===== src/rtl/prog_loader.sv =====
// Serial program loader: parses a SYNC/LEN/words/CHK byte frame and writes
// 18-bit instruction words into program memory while holding the CPU in reset.
module prog_loader #(
    parameter logic [7:0]  SYNC_BYTE      = 8'hA5,
    parameter int unsigned TIMEOUT_CYCLES = 1000000
) (
    input  logic        clk_i,
    input  logic        rst_n_i,
    input  logic [7:0]  rx_data_i,
    input  logic        rx_valid_i,
    output logic        rx_ready_o,
    output logic        prog_we_o,
    output logic [9:0]  prog_addr_o,
    output logic [17:0] prog_data_o,
    output logic        cpu_hold_o,
    output logic        load_done_o,
    output logic        load_err_o
);

    localparam int unsigned TW = $clog2(TIMEOUT_CYCLES + 1);
    localparam logic [TW-1:0] TMO_LAST = TW'(TIMEOUT_CYCLES - 1);

    typedef enum logic [3:0] {
        S_IDLE   = 4'd0,
        S_LEN_HI = 4'd1,
        S_LEN_LO = 4'd2,
        S_B2     = 4'd3,
        S_B1     = 4'd4,
        S_B0     = 4'd5,
        S_WRITE  = 4'd6,
        S_CHECK  = 4'd7,
        S_DONE   = 4'd8,
        S_ERROR  = 4'd9
    } state_t;

    state_t         state_q, state_d;
    // addr_q doubles as the word counter; bit 10 lets it step past word 1024 without wrapping
    logic [10:0]    addr_q, addr_d;
    logic [9:0]     len_q, len_d;
    logic [9:0]     word_q, word_d;
    logic [7:0]     chk_q, chk_d;
    logic [TW-1:0]  tmo_q, tmo_d;
    logic [9:0]     prog_addr_q, prog_addr_d;
    logic [17:0]    prog_data_q, prog_data_d;

    logic accept_s;
    logic waiting_s;
    logic tmo_hit_s;
    logic last_word_s;
    logic is_sync_s;

    assign accept_s    = rx_valid_i & rx_ready_o;
    assign is_sync_s   = (rx_data_i == SYNC_BYTE);
    assign waiting_s   = (state_q == S_LEN_HI) || (state_q == S_LEN_LO) || (state_q == S_B2) ||
                         (state_q == S_B1) || (state_q == S_B0) || (state_q == S_CHECK);
    assign tmo_hit_s   = waiting_s && !accept_s && (tmo_q == TMO_LAST);
    assign last_word_s = (addr_q == {1'b0, len_q});

    // State register
    always_ff @(posedge clk_i) begin
        if (!rst_n_i) begin
            state_q <= S_IDLE;
        end else begin
            state_q <= state_d;
        end
    end

    // Next-state logic
    always_comb begin
        state_d = state_q;
        case (state_q)
            S_IDLE, S_DONE, S_ERROR: begin
                if (accept_s && is_sync_s) begin
                    state_d = S_LEN_HI;
                end else begin
                    state_d = state_q;
                end
            end
            S_LEN_HI: begin
                if (accept_s) begin
                    state_d = (|rx_data_i[7:2]) ? S_ERROR : S_LEN_LO;
                end else if (tmo_hit_s) begin
                    state_d = S_ERROR;
                end else begin
                    state_d = S_LEN_HI;
                end
            end
            S_LEN_LO, S_B2, S_B1, S_B0: begin
                if (accept_s) begin
                    state_d = state_t'(state_q + 4'd1);
                end else if (tmo_hit_s) begin
                    state_d = S_ERROR;
                end else begin
                    state_d = state_q;
                end
            end
            S_WRITE: begin
                state_d = last_word_s ? S_CHECK : S_B2;
            end
            S_CHECK: begin
                if (accept_s) begin
                    state_d = (rx_data_i == chk_q) ? S_DONE : S_ERROR;
                end else if (tmo_hit_s) begin
                    state_d = S_ERROR;
                end else begin
                    state_d = S_CHECK;
                end
            end
            default: begin
                state_d = S_IDLE;
            end
        endcase
    end

    // Moore output decode
    always_comb begin
        rx_ready_o  = 1'b1;
        cpu_hold_o  = 1'b0;
        load_done_o = 1'b0;
        load_err_o  = 1'b0;
        prog_we_o   = 1'b0;
        case (state_q)
            S_IDLE: begin
                rx_ready_o = 1'b1;
            end
            S_LEN_HI, S_LEN_LO, S_B2, S_B1, S_B0, S_CHECK: begin
                cpu_hold_o = 1'b1;
            end
            S_WRITE: begin
                rx_ready_o = 1'b0;
                cpu_hold_o = 1'b1;
                prog_we_o  = 1'b1;
            end
            S_DONE: begin
                load_done_o = 1'b1;
            end
            S_ERROR: begin
                cpu_hold_o = 1'b1;
                load_err_o = 1'b1;
            end
            default: begin
                rx_ready_o = 1'b1;
            end
        endcase
    end

    assign prog_addr_o = prog_addr_q;
    assign prog_data_o = prog_data_q;

    // Datapath next-state: length, word assembly, checksum, address, timeout
    always_comb begin
        addr_d      = addr_q;
        len_d       = len_q;
        word_d      = word_q;
        chk_d       = chk_q;
        prog_addr_d = prog_addr_q;
        prog_data_d = prog_data_q;
        if (waiting_s && !accept_s && !tmo_hit_s) begin
            tmo_d = tmo_q + TW'(1);
        end else begin
            tmo_d = '0;
        end
        case (state_q)
            S_IDLE, S_DONE, S_ERROR: begin
                if (accept_s && is_sync_s) begin
                    addr_d = 11'd0;
                    chk_d  = 8'd0;
                end else begin
                    addr_d = addr_q;
                end
            end
            S_LEN_HI: begin
                if (accept_s) begin
                    len_d[9:8] = rx_data_i[1:0];
                end else begin
                    len_d = len_q;
                end
            end
            S_LEN_LO: begin
                if (accept_s) begin
                    len_d[7:0] = rx_data_i;
                end else begin
                    len_d = len_q;
                end
            end
            S_B2: begin
                if (accept_s) begin
                    word_d[9:8] = rx_data_i[1:0];
                    chk_d       = chk_q + rx_data_i;
                end else begin
                    word_d = word_q;
                end
            end
            S_B1: begin
                if (accept_s) begin
                    word_d[7:0] = rx_data_i;
                    chk_d       = chk_q + rx_data_i;
                end else begin
                    word_d = word_q;
                end
            end
            S_B0: begin
                // Capture address and word here so they are stable for the whole WRITE cycle
                if (accept_s) begin
                    prog_data_d = {word_q, rx_data_i};
                    prog_addr_d = addr_q[9:0];
                    chk_d       = chk_q + rx_data_i;
                end else begin
                    prog_data_d = prog_data_q;
                end
            end
            S_WRITE: begin
                addr_d = addr_q + 11'd1;
            end
            default: begin
                addr_d = addr_q;
            end
        endcase
    end

    // Datapath registers
    always_ff @(posedge clk_i) begin
        if (!rst_n_i) begin
            addr_q      <= 11'd0;
            len_q       <= 10'd0;
            word_q      <= 10'd0;
            chk_q       <= 8'd0;
            tmo_q       <= '0;
            prog_addr_q <= 10'd0;
            prog_data_q <= 18'd0;
        end else begin
            addr_q      <= addr_d;
            len_q       <= len_d;
            word_q      <= word_d;
            chk_q       <= chk_d;
            tmo_q       <= tmo_d;
            prog_addr_q <= prog_addr_d;
            prog_data_q <= prog_data_d;
        end
    end

endmodule


===== config.mk =====
export PLATFORM = ihp-sg13g2
export DESIGN_NAME = prog_loader
export DESIGN_NICKNAME = d
export VERILOG_FILES = /design/src/rtl/prog_loader.sv
export SDC_FILE = /design/constraint.sdc
export NUM_CORES = 1
export LEC_CHECK = 0
export BUFFER_PORTS_ARGS = -buffer_cell sg13g2_buf_2
export CAP_MARGIN = 10
export CORE_MARGIN = 24
export CORE_UTILIZATION = 41
export CTS_CLUSTER_DIAMETER = 60
export CTS_CLUSTER_SIZE = 8
export DETAILED_ROUTE_END_ITERATION = 8
export HOLD_SLACK_MARGIN = 0.15
export PLACE_DENSITY = 0.67
export SLEW_MARGIN = 10
export SYNTH_ARGS = -nofsm -noshare
export SYNTH_HDL_FRONTEND = slang
export SYNTH_SLANG_ARGS = --single-unit
export TNS_END_PERCENT = 100

===== constraint.sdc =====
create_clock -name clk_i -period 1.6 [get_ports clk_i]
set_input_delay 0.08 -clock clk_i [delete_from_list [all_inputs] [get_ports clk_i]]
set_output_delay 0.08 -clock clk_i [all_outputs]
set_load 0.005 [all_outputs]

======== Yosys cells after proc, flatten, opt, wreduce, memory -nomap -nowiden ========
Cells that the tools add are included.
storage, ports and cells
  bits in read-only memories .............. 0
  memories kept ........................... 0
  bits in registers ....................... 91
  output and inout bits ................... 33
  input bits .............................. 11
  word-level logic and storage cells ...... 88
  bits in writable memories ............... 0
  latch bits .............................. 0
cells by class
  bitwise operators ....................... 5
  reductions and logical operators ........ 28
  multipliers ............................. 0
  div/mod/pow operators ................... 0
  magnitude comparators ................... 0
  eq/ne operators ......................... 16
  add/subtract/negate cells ............... 4
  multiplexer cells ....................... 25
  shift operators ......................... 0
operators by type and width
  kind                                                             count
  10-bit one-hot mux with 2 select lines                           2
  4-bit two-way mux                                                8
  8-bit two-way mux                                                3
  11-bit one-hot mux with 2 select lines                           1
  20-bit by 1-bit adder with 20-bit output, second input constant  1
  20-bit == test, second input constant                            1
  4-bit one-hot mux with 5 select lines                            1
  4-bit by 3-bit == test with 1-bit output, second input constant  4
  8-bit one-hot mux with 2 select lines                            1
  3-bit AND reduction                                              5
  11-bit by 1-bit adder with 11-bit output, second input constant  1
  11-bit by 10-bit == test with 1-bit output                       1
  11-bit two-way mux                                               1
  8-bit adder                                                      1
  4-bit by 2-bit == test with 1-bit output, second input constant  2
  4-bit == test, second input constant                             2
  8-bit == test                                                    1
  8-bit == test, second input constant                             1
  2-bit AND reduction                                              4
  8-bit OR reduction                                               1
  1-bit two-way mux                                                6
  3-bit OR reduction                                               2
  6-bit OR reduction                                               1
  1-bit logical OR                                                 5
  other kinds (14)                                                 22

======== Depth between registers and ports, before layout ========
Gate-level depths: netlist (run 1).
  word-level depth ........................ 11
  depth in mapped cells ................... 11
  depth with buffers taken out ............ 7

======== Worst setup path before layout (run 1) ========
No wires, ideal clock.
  kind .................................... register to register
  start point ............................. register tmo_q[1]
  end point ............................... register tmo_q[18]
  stages on the path, launching flop included .. 10
  period minus slack after synthesis ...... 1.400 ns
  buffers on the path ..................... 2
  arrival ................................. 1.279 ns
  slack ................................... 0.200 ns
  library setup time ...................... 0.120 ns
  data required time ...................... 1.480 ns
  cells stage by stage .................... dfrbpq_1 -> nand4_1 -> buf_4 -> nor4_2 -> and3_2 -> and3_2 -> buf_8 -> and4_1 -> xnor2_1 -> nor2_1
on the way
  longest elaborated chain between the ends .. 5
  elaborated cells between the ends (all ways) .. 6
  those cells by class .................... add/sub: 1; eq/ne: 1; reduce/logical: 4
RTL lines
  item                                                                                              RTL line  RTL
  from (decl)                                                                                       42        logic [TW-1:0] tmo_q, tmo_d;
  from (signal assigned)                                                                            236       tmo_q <= tmo_d;
  parallel branches: the longest is 5 deep, another holds 20-bit by 1-bit adder with 20-bit output  -
Several ways; the timed one is not identified.
A chain may end at the register's enable or synchronous reset.

======== Worst setup path in the final report (run 1) ========
  start point ............................. input rx_data_i[0]
  end point ............................... register chk_q[6]
on the way
  longest elaborated chain between the ends .. 4
  elaborated cells between the ends (all ways) .. 7
  those cells by class .................... add/sub: 1; eq/ne: 2; mux: 2; reduce/logical: 2
RTL lines
  item                                                                 RTL line  RTL
  from (decl)                                                          9         input logic [7:0] rx_data_i,
  parallel branches: the longest is 4 deep, another holds 8-bit adder  -
  to (signal assigned)                                                 235       chk_q <= chk_d;
  to (decl)                                                            41        logic [7:0] chk_q, chk_d;
Several ways; the timed one is not identified. The select of a mux whose other input is x is not followed.

==> flow_summary.yaml, run 1 <==
cts:
  cts_buffers: 17
  cts-htree-levels: 4
  clk_latency_ns: 0.30
  clkSinkCount: 91
  cts_max_path_buffers: 2
  cts_tree: "built"
  cts_root_buf: "buf_8"
  ctsResizeCount: 0
  clk_pin_slew_ns: 0.03
power_and_ir_drop:
  cellLeakagePower_nw: 755
  p_per_area_mw_per_mm2: 594
  power_w: 0.00661
  vdd_drop_max_v: 0.0275
sta:
  fin_crit_sh_pct: 92.1
  final.setup_skew_ns: 0.00566
  final.setup.tns_ns: 0
  setup_viol: 0
  period_minus_slack_ns: 1.47
  slew_viol_final: 0
  fmax_ghz: 0.679
  rsz0062_at_grt: "false"
  worstMarginPinSlew_ns: 0.267
  relSlewSlack_pct: 89.4
  drv_fanout: 1
  hold_violations: 0
  layout_setup_ws_ns: 0.127
critical_path:
  cp-end-kind: "flip-flop"
  critPathMaxFanout: 7
  arrival_ns: 1.66
  regToRegSetupSlack_ns: 0.15
  crit_type: "input port to flip-flop"
  startpoint_type: "input port"
  required_ns: 1.78
run_status:
  violations: "max-fanout violations"
  status: "complete, but fails checks"
synthesis:
  synth_cell_types: 38
  syn_avg_cell_area_um2: 16.0
  ys.flop_type: "dfrbpq_1"
  syn_area_mm2: 0.00943
  synth-simple-area-share_pct: 25.0
  postSynthCellCount: 590
  seq_area_frac_synth_pct: 47.3
  ys_ff_latch: 91
  synth_comb_area_leader: "simple AND/OR/NAND/NOR gates"
  yosys_warnings: 1
  synth_xor_area_share_pct: 6.77
  synth-compound-area-share_pct: 11.1
  synth_mux_area_share_pct: 2.15
routing:
  wire_per_inst_um: 22.2
  drtIter0Drc: 213
  num_vias: 4190
  drcViolationCount: 0
  drt_wl_total_mm: 16.8
  postRouteAntennaNets: 0
  drt_first_pass_iters: 4
  viasPerCell: 5.56
cells_and_area:
  drive_above_1_share_pct: 10.5
  fill_cells: 1289
  syn_to_final_growth_pct: 18.0
  antenna_cells: 0
  nets: 762
  final_cell_mix: "dfrbpq_1, tiehi, a21oi_1"
die:
  fp.coreArea_mm2: 0.0224
  nWellTaps: 0
  die_area_mm2: 0.0399
  start_util_pct: 42.2
  die_width_um: 200
  ios: 44
  die_y_um: 200
  row_count: 39
global_routing:
  grt_use_total_pct: 5.87
  grt_max_degree: 17
  grt_pass1_vias: 4359
  grt_antenna_before_repair: 0
  overflow: 0
  grt_pass1_wl_mm: 27.0
min_path:
  hp-class: "input port to flip-flop"
place:
  pre_cts_slack_ns: 0.173
  routabilityCongestion: 0.496
  hpwl_mm: 13.0
  io_buffers: 43
run:
  max-cap-violations: 0
## worst paths after layout
kind / start / end / cells past startpoint
setup / recovery: rx_data_i[0] / chk_q[6] / 9
hold / removal: rx_data_i[3] / prog_data_o[3] / 4
setup reg to reg: state_q[3] / prog_data_o[10] / 8
hold reg to reg: word_q[3] / prog_data_o[11] / 2
## cells in the mapped netlist (11+ instances only)
| library cell | instances | area (um^2) |
|---|---|---|
| a21oi_1 | 70 | 635 |
| nand2_1 | 63 | 457 |
| xnor2_1 | 32 | 464 |
| nor3_1 | 13 | 118 |
| nor2_1 | 56 | 406 |
| buf_2 | 12 | 109 |
| and2_1 | 13 | 118 |
| xor2_1 | 12 | 174 |
| inv_1 | 16 | 87.1 |
| dfrbpq_1 | 91 | 4460 |
| o21ai_1 | 33 | 299 |
| nand2b_1 | 48 | 435 |
| buf_1 | 18 | 131 |
| nand3_1 | 12 | 109 |
| buf_4 | 11 | 160 |
## critical path, stage by stage
cell,delay (ns)
dlygate4sd3_1,0.35
buf_2,0.12
a22oi_1,0.11
nor4_2,0.26
nor4_1,0.13
nor4_2,0.18
xnor2_1,0.14
and4_1,0.19
or3_1,0.09
## area by class of cell
class / count / area (um^2) / share of cell area, %
inverter: 17 / 94.3 / 0.847
multi-input combinational: 431 / 4240 / 38.1
clock buffer: 17 / 749 / 6.73
tie: 91 / 660 / 5.93
sequential: 91 / 4460 / 40.0
timing repair buffer: 102 / 902 / 8.10
clock inverter: 5 / 27.2 / 0.244
## power breakdown
part | switching, W | total [W] | internal, W
logic | 0.000607 | 0.00103 | 0.000423
registers | 0.0000955 | 0.00336 | 0.00327
clock network | 0.000714 | 0.00222 | 0.00151
total | 0.00142 | 0.00661 | 0.00519
## flip-flops by register name, indices dropped and copies added (netlist names)
name	cells
addr_q	11
chk_q	8
len_q	10
prog_addr_o	10
prog_data_o	18
state_q	4
tmo_q	20
word_q	10
## layer usage
metal,wire (um),part of all wire [%],up-vias,global-route usage [%]
Metal1,-,-,2260,-
Metal2,9170,55,1859,14.9
Metal3,7290,43,71,9.16
Metal4,302,1.8,0,0.0671
Metal5,0,0,-,0
## cell families after synthesis
group / after synthesis
flops: 91
simple gates: 264
buf+inv: 67
other cells: 1
compound gates: 112
xor+xnor: 44
mux: 11
## stage by stage
step	std cells	cell area (um^2)	util (%)	hold WS [ns]
3_5_place_dp	724	10200	45.7	0.293
4_1_cts	754	11100	49.8	0.155
3_3_place_gp	724	10200	45.7	0.284
2_1_floorplan	680	10100	-	0.241
5_1_grt	754	11100	49.8	0.162
6_report	754	11100	49.8	0.170
## repair_timing
item,4_1_cts,5_1_grt
hold buffers,8,0
setup endpoints to repair,0,0
setup buffers,0,0
endpoints found under the hold margin,18,0
(Power assumes the default switching activity.)
==> run 2: changes to the inputs <==
ABC_AREA = 1   (was unset)
PLACE_DENSITY = 0.68   (was 0.67)
==> flow_summary.yaml, run 2 <==
die:
  ios: 44
  die_width_um: 191
  die_area_mm2: 0.0365
  row_count: 37
  nWellTaps: 0
  start_util_pct: 42.0
  fp.coreArea_mm2: 0.0199
  die_y_um: 191
sta:
  holdWs_ns: 0.264
  final.setup_skew_ns: 0.00870
  fmax_ghz: 0.654
  worstMarginPinSlew_ns: 0.320
  fin_crit_sh_pct: 95.5
  setup_viol: 0
  rsz0062_at_grt: "true"
  hold_violations: 0
  period_minus_slack_ns: 1.53
  drv_fanout: 1
  slew_viol_final: 0
  relSlewSlack_pct: 87.3
  layout_setup_ws_ns: 0.0713
synthesis:
  ys_ff_latch: 91
  synth_cell_types: 28
  postSynthCellCount: 572
  synth_most_common_cell: "inv_1"
  syn_avg_cell_area_um2: 14.6
  ys.flop_type: "dfrbpq_1"
  synth_top_area_share_pct: 53.2
  syn_area_mm2: 0.00838
  ys_top_cells_by_area: "dfrbpq_1, a21oi_1, inv_1"
  yosys_warnings: 1
  seq_area_frac_synth_pct: 53.2
  synthTopCellsByCount: "inv_1, dfrbpq_1, nand2_1"
  yosysTopAreaCell: "dfrbpq_1"
global_routing:
  grt_pass1_vias: 4042
  grt_max_degree: 17
  grt_use_total_pct: 5.77
  grt_pass1_wl_mm: 24.5
  grt_antenna_before_repair: 0
  overflow: 0
power_and_ir_drop:
  p_per_area_mw_per_mm2: 530
  vdd_drop_max_v: 0.00748
  cellLeakagePower_nw: 637
  power_w: 0.00562
cells_and_area:
  largest_reg_flops: 20
  final-seq-area_mm2: 0.00447
  nets: 765
  final_common_cell: "inv_1"
  final_cells: 757
  syn_to_final_growth_pct: 26.4
  antenna_cells: 0
  largest_register: "tmo_q"
  drive_above_1_share_pct: 11.9
  multi_input_area_mm2: 0.00318
  fill_cells: 1131
  final_cell_mix: "inv_1, tiehi, dfrbpq_1"
  fin_util_pct: 53.1
place:
  place.detailed.instances: 718
  routabilityCongestion: 0.490
  io_buffers: 43
  pre_cts_slack_ns: 0.0119
  hpwl_mm: 12.1
cts:
  cts_root_buf: "buf_8"
  cts_buffers: 17
  clk_latency_ns: 0.30
  cts_tree: "built"
  clkSinkCount: 91
  cts-htree-levels: 4
  cts_max_path_buffers: 2
  clk_pin_slew_ns: 0.03
routing:
  drtIter0Drc: 262
  postRouteAntennaNets: 0
  viasPerCell: 5.45
  drt_first_pass_iters: 4
  drt_wl_total_mm: 15.4
  num_vias: 4129
  drcViolationCount: 0
  wire_per_inst_um: 20.3
critical_path:
  required_ns: 1.78
  cpPeakStageDelay_ns: 0.19
  rr_startpoint: "tmo_q[0]"
  critPathTopFamily: "simple AND/OR/NAND/NOR gates"
  arrival_ns: 1.71
  cp-end-kind: "flip-flop"
  critPathMaxFanout: 5
  r2r_cells: 11
  worst-path-buf-inv: 1
  startpoint_type: "flip-flop"
  cpMostUsedCell: "nor3_2"
  r2r-end: "tmo_q[17]"
  crit_slowest_cell: "dfrbpq_2"
  crit_type: "flip-flop to flip-flop"
  cp_cell_sequence: "nand2_2 > nor3_2 > nand4_1 > nor3_2 > nand3_1 > nor3_2 > nand3_1 > nor3_2 > buf_1 > o21ai_1 > nor2_1"
  regToRegSetupSlack_ns: 0.07
min_path:
  holdPathStages: 1
  min_from: "tmo_q[0]"
  hp-class: "flip-flop to flip-flop"
  min_to: "tmo_q[0]"
run_status:
  violations: "max-fanout violations"
  status: "complete, but fails checks"
run:
  max-cap-violations: 0
run 2: cell types whose count changed in the layout (fill, tap and decap cells not counted), sizes merged, moves of 7 or more:
cell | before | now
a221oi | 1 | 8
inv | 22 | 108
and2 | 13 | 2
nand2 | 64 | 71
mux2 | 11 | 0
nand2b | 48 | 5
o21ai | 33 | 60
xnor2 | 32 | 6
and3 | 8 | 0
or2 | 9 | 0
nor3 | 14 | 25
run 2: cells by family after synthesis:
kind of cell	Yosys count	share of synthesized area, %
AND/OR/NAND/NOR	195	19.5
AO/OA/AOI/OAI	139	15.7
buffers and inverters	133	9.29
flip-flops	91	53.2
XOR/XNOR	13	2.25
other	1	0.0866
run 2: worst max-delay path by stage:
stage,startpoint,cells after the start,slack (ns),end
after floorplan,tmo_q[0],11,0.05,tmo_q[18]
after global placement,state_q[2],13,0.06,state_q[3]
after detailed placement,state_q[2],13,0.01,state_q[2]
after CTS,tmo_q[0],11,0.05,tmo_q[18]
after global routing,tmo_q[0],11,-0.06,tmo_q[19]
final,tmo_q[0],11,0.07,tmo_q[17]
run 2: power breakdown:
part           switching [W]  total (W)  internal, W
clock network       0.000690    0.00220      0.00150
logic               0.000191   0.000289    0.0000980
registers          0.0000169    0.00313      0.00311
total               0.000898    0.00562      0.00472
run 2: what timing repair did:
action / CTS / global route
setup endpoints to repair: 2 / 31
pin swaps: 1 / 3
hold buffers: 12 / 0
resized for setup: 1 / 15
cloned: 0 / 0
setup buffers: 0 / 5
hold endpoints to repair: 29 / 0
run 2: layout make-up:
cell class | instances | area share, %
multi-input cells | 347 | 30.0
clock inverters | 5 | 0.257
inverters | 103 | 5.31
repair buffers | 103 | 8.91
clock buffers | 17 | 7.08
flip-flops and latches | 91 | 42.2
tie cells | 91 | 6.24
run 2: metrics by stage:
stage               setup TNS (ns)  instance area (um^2)
global placement                 0                  9520
global route                -0.208                 10600
floorplan                        0                  9030
CTS                              0                 10500
finish                           0                 10600
detailed placement               0                  9520
run 2: routing by layer:
layer / wire, um / part of all wire, % / global-route usage, %
Metal5: 0 / 0 / 0
Metal4: 385 / 2.5 / 0.0368
Metal3: 6780 / 44 / 9.03
Metal2: 8190 / 53 / 14.6
==> run 3: changes to the inputs <==
ABC_AREA = unset   (was 1)
HOLD_SLACK_MARGIN = 0.03   (was 0.15)
PLACE_DENSITY = unset   (was 0.68)
PLACE_DENSITY_LB_ADDON = 0.1   (was unset)
==> flow_summary.yaml, run 3 (synthesis results as in run 1) <==
cts:
  cts_buffers: 17
  clk_latency_ns: 0.30
  cts_root_buf: "buf_8"
  clkSinkCount: 91
  cts_max_path_buffers: 2
  cts-htree-levels: 4
  clk_pin_slew_ns: 0.03
  cts_tree: "built"
critical_path:
  cp-end-kind: "flip-flop"
  required_ns: 1.78
  critPathMaxFanout: 5
  arrival_ns: 1.64
  crit_type: "flip-flop to flip-flop"
  startpoint_type: "flip-flop"
global_routing:
  overflow: 0
  grt_pass1_wl_mm: 26.7
  grt_max_degree: 17
  grt_pass1_vias: 4338
  grt_use_total_pct: 5.81
  grt_antenna_before_repair: 0
power_and_ir_drop:
  p_per_area_mw_per_mm2: 595
  vdd_drop_max_v: 0.0166
  power_w: 0.00660
  cellLeakagePower_nw: 753
die:
  start_util_pct: 42.2
  die_area_mm2: 0.0399
  die_width_um: 200
  nWellTaps: 0
  die_y_um: 200
  row_count: 39
  fp.coreArea_mm2: 0.0224
  ios: 44
routing:
  route.metal3.wl_mm: 7.64
  wl_metal2_mm: 8.81
  drtIter0Drc: 242
  viasPerCell: 5.52
  drt_first_pass_iters: 4
  postRouteAntennaNets: 0
  wl_metal4_um: 133
  num_vias: 4156
  drcViolationCount: 0
  drt_wl_total_mm: 16.6
  wire_per_inst_um: 22.0
cells_and_area:
  syn_to_final_growth_pct: 17.5
  largest_register: "tmo_q"
  multi_input_area_mm2: 0.00425
  largest_reg_flops: 20
  final_cell_mix: "dfrbpq_1, tiehi, a21oi_1"
  drive_above_1_share_pct: 10.8
  antenna_cells: 0
  fill_cells: 1316
  final-seq-area_mm2: 0.00446
  nets: 761
sta:
  fin_crit_sh_pct: 91.4
  relSlewSlack_pct: 90.7
  worstMarginPinSlew_ns: 0.234
  fmax_ghz: 0.684
  period_minus_slack_ns: 1.46
  rsz0062_at_grt: "false"
  slew_viol_final: 0
  drv_fanout: 1
  final.setup_skew_ns: 0.00364
  hold_violations: 0
  final.setup.tns_ns: 0
  setup_viol: 0
run_status:
  status: "complete, but fails checks"
  violations: "max-fanout violations"
place:
  io_buffers: 43
  routabilityCongestion: 0.479
  hpwl_mm: 12.8
run:
  max-cap-violations: 0
min_path:
  hp-class: "input port to flip-flop"
-- run 3: area by class of cell --
class | instances | area share, %
Sequential cell | 91 | 40.2
Multi-Input combinational cell | 431 | 38.4
Timing Repair Buffer | 101 | 7.63
Clock buffer | 17 | 6.76
Tie cell | 91 | 5.96
Inverter | 17 | 0.851
Clock inverter | 5 | 0.245
-- run 3: layer usage --
layer	vias up	global-route usage (%)	part of all wire, %
Metal4	0	0.0447	0.80
Metal1	2262	-	-
Metal3	33	9.71	46
Metal5	-	0	0
Metal2	1861	13.9	53
-- run 3: report_power, final --
group | switching [W] | internal, W
sequential | 0.0000984 | 0.00327
clock | 0.000709 | 0.00150
combinational | 0.000596 | 0.000421
total | 0.00140 | 0.00519
-- run 3: stage by stage --
step	area (um^2)	util, %	std cells	hold WS [ns]	setup slack, ns
after floorplan	10100	-	680	0.241	0.200
after global placement	10200	45.8	726	0.286	0.0925
after detailed placement	10200	45.8	726	0.289	0.117
after CTS	11100	49.5	751	0.0956	0.0480
after global routing	11100	49.6	753	0.107	0.0387
final	11100	49.6	753	0.102	0.138
-- run 3: path summary, 6_finish.rpt --
path / from / endpoint / depth (start not counted) / slack, ns
min reg2reg: word_q[2] / prog_data_o[10] / 2 / 0.29
min: rx_valid_i / tmo_q[5] / 3 / 0.10
max: tmo_q[1] / tmo_q[18] / 7 / 0.14
max reg2reg: tmo_q[1] / tmo_q[18] / 7 / 0.14
-- run 3: repair_timing --
action,in CTS,in global routing
hold buffers,3,0
resized for setup,0,1
setup buffers,0,2
setup endpoints to repair,0,2
endpoints found under the hold margin,7,0
-- run 3: critical path, stage by stage, from the launching register on --
cell,delay (ns)
dfrbpq_1,0.21
nand4_1,0.18
nor4_2,0.25
and3_2,0.22
and3_2,0.18
and4_1,0.18
xnor2_1,0.09
nor2_1,0.04
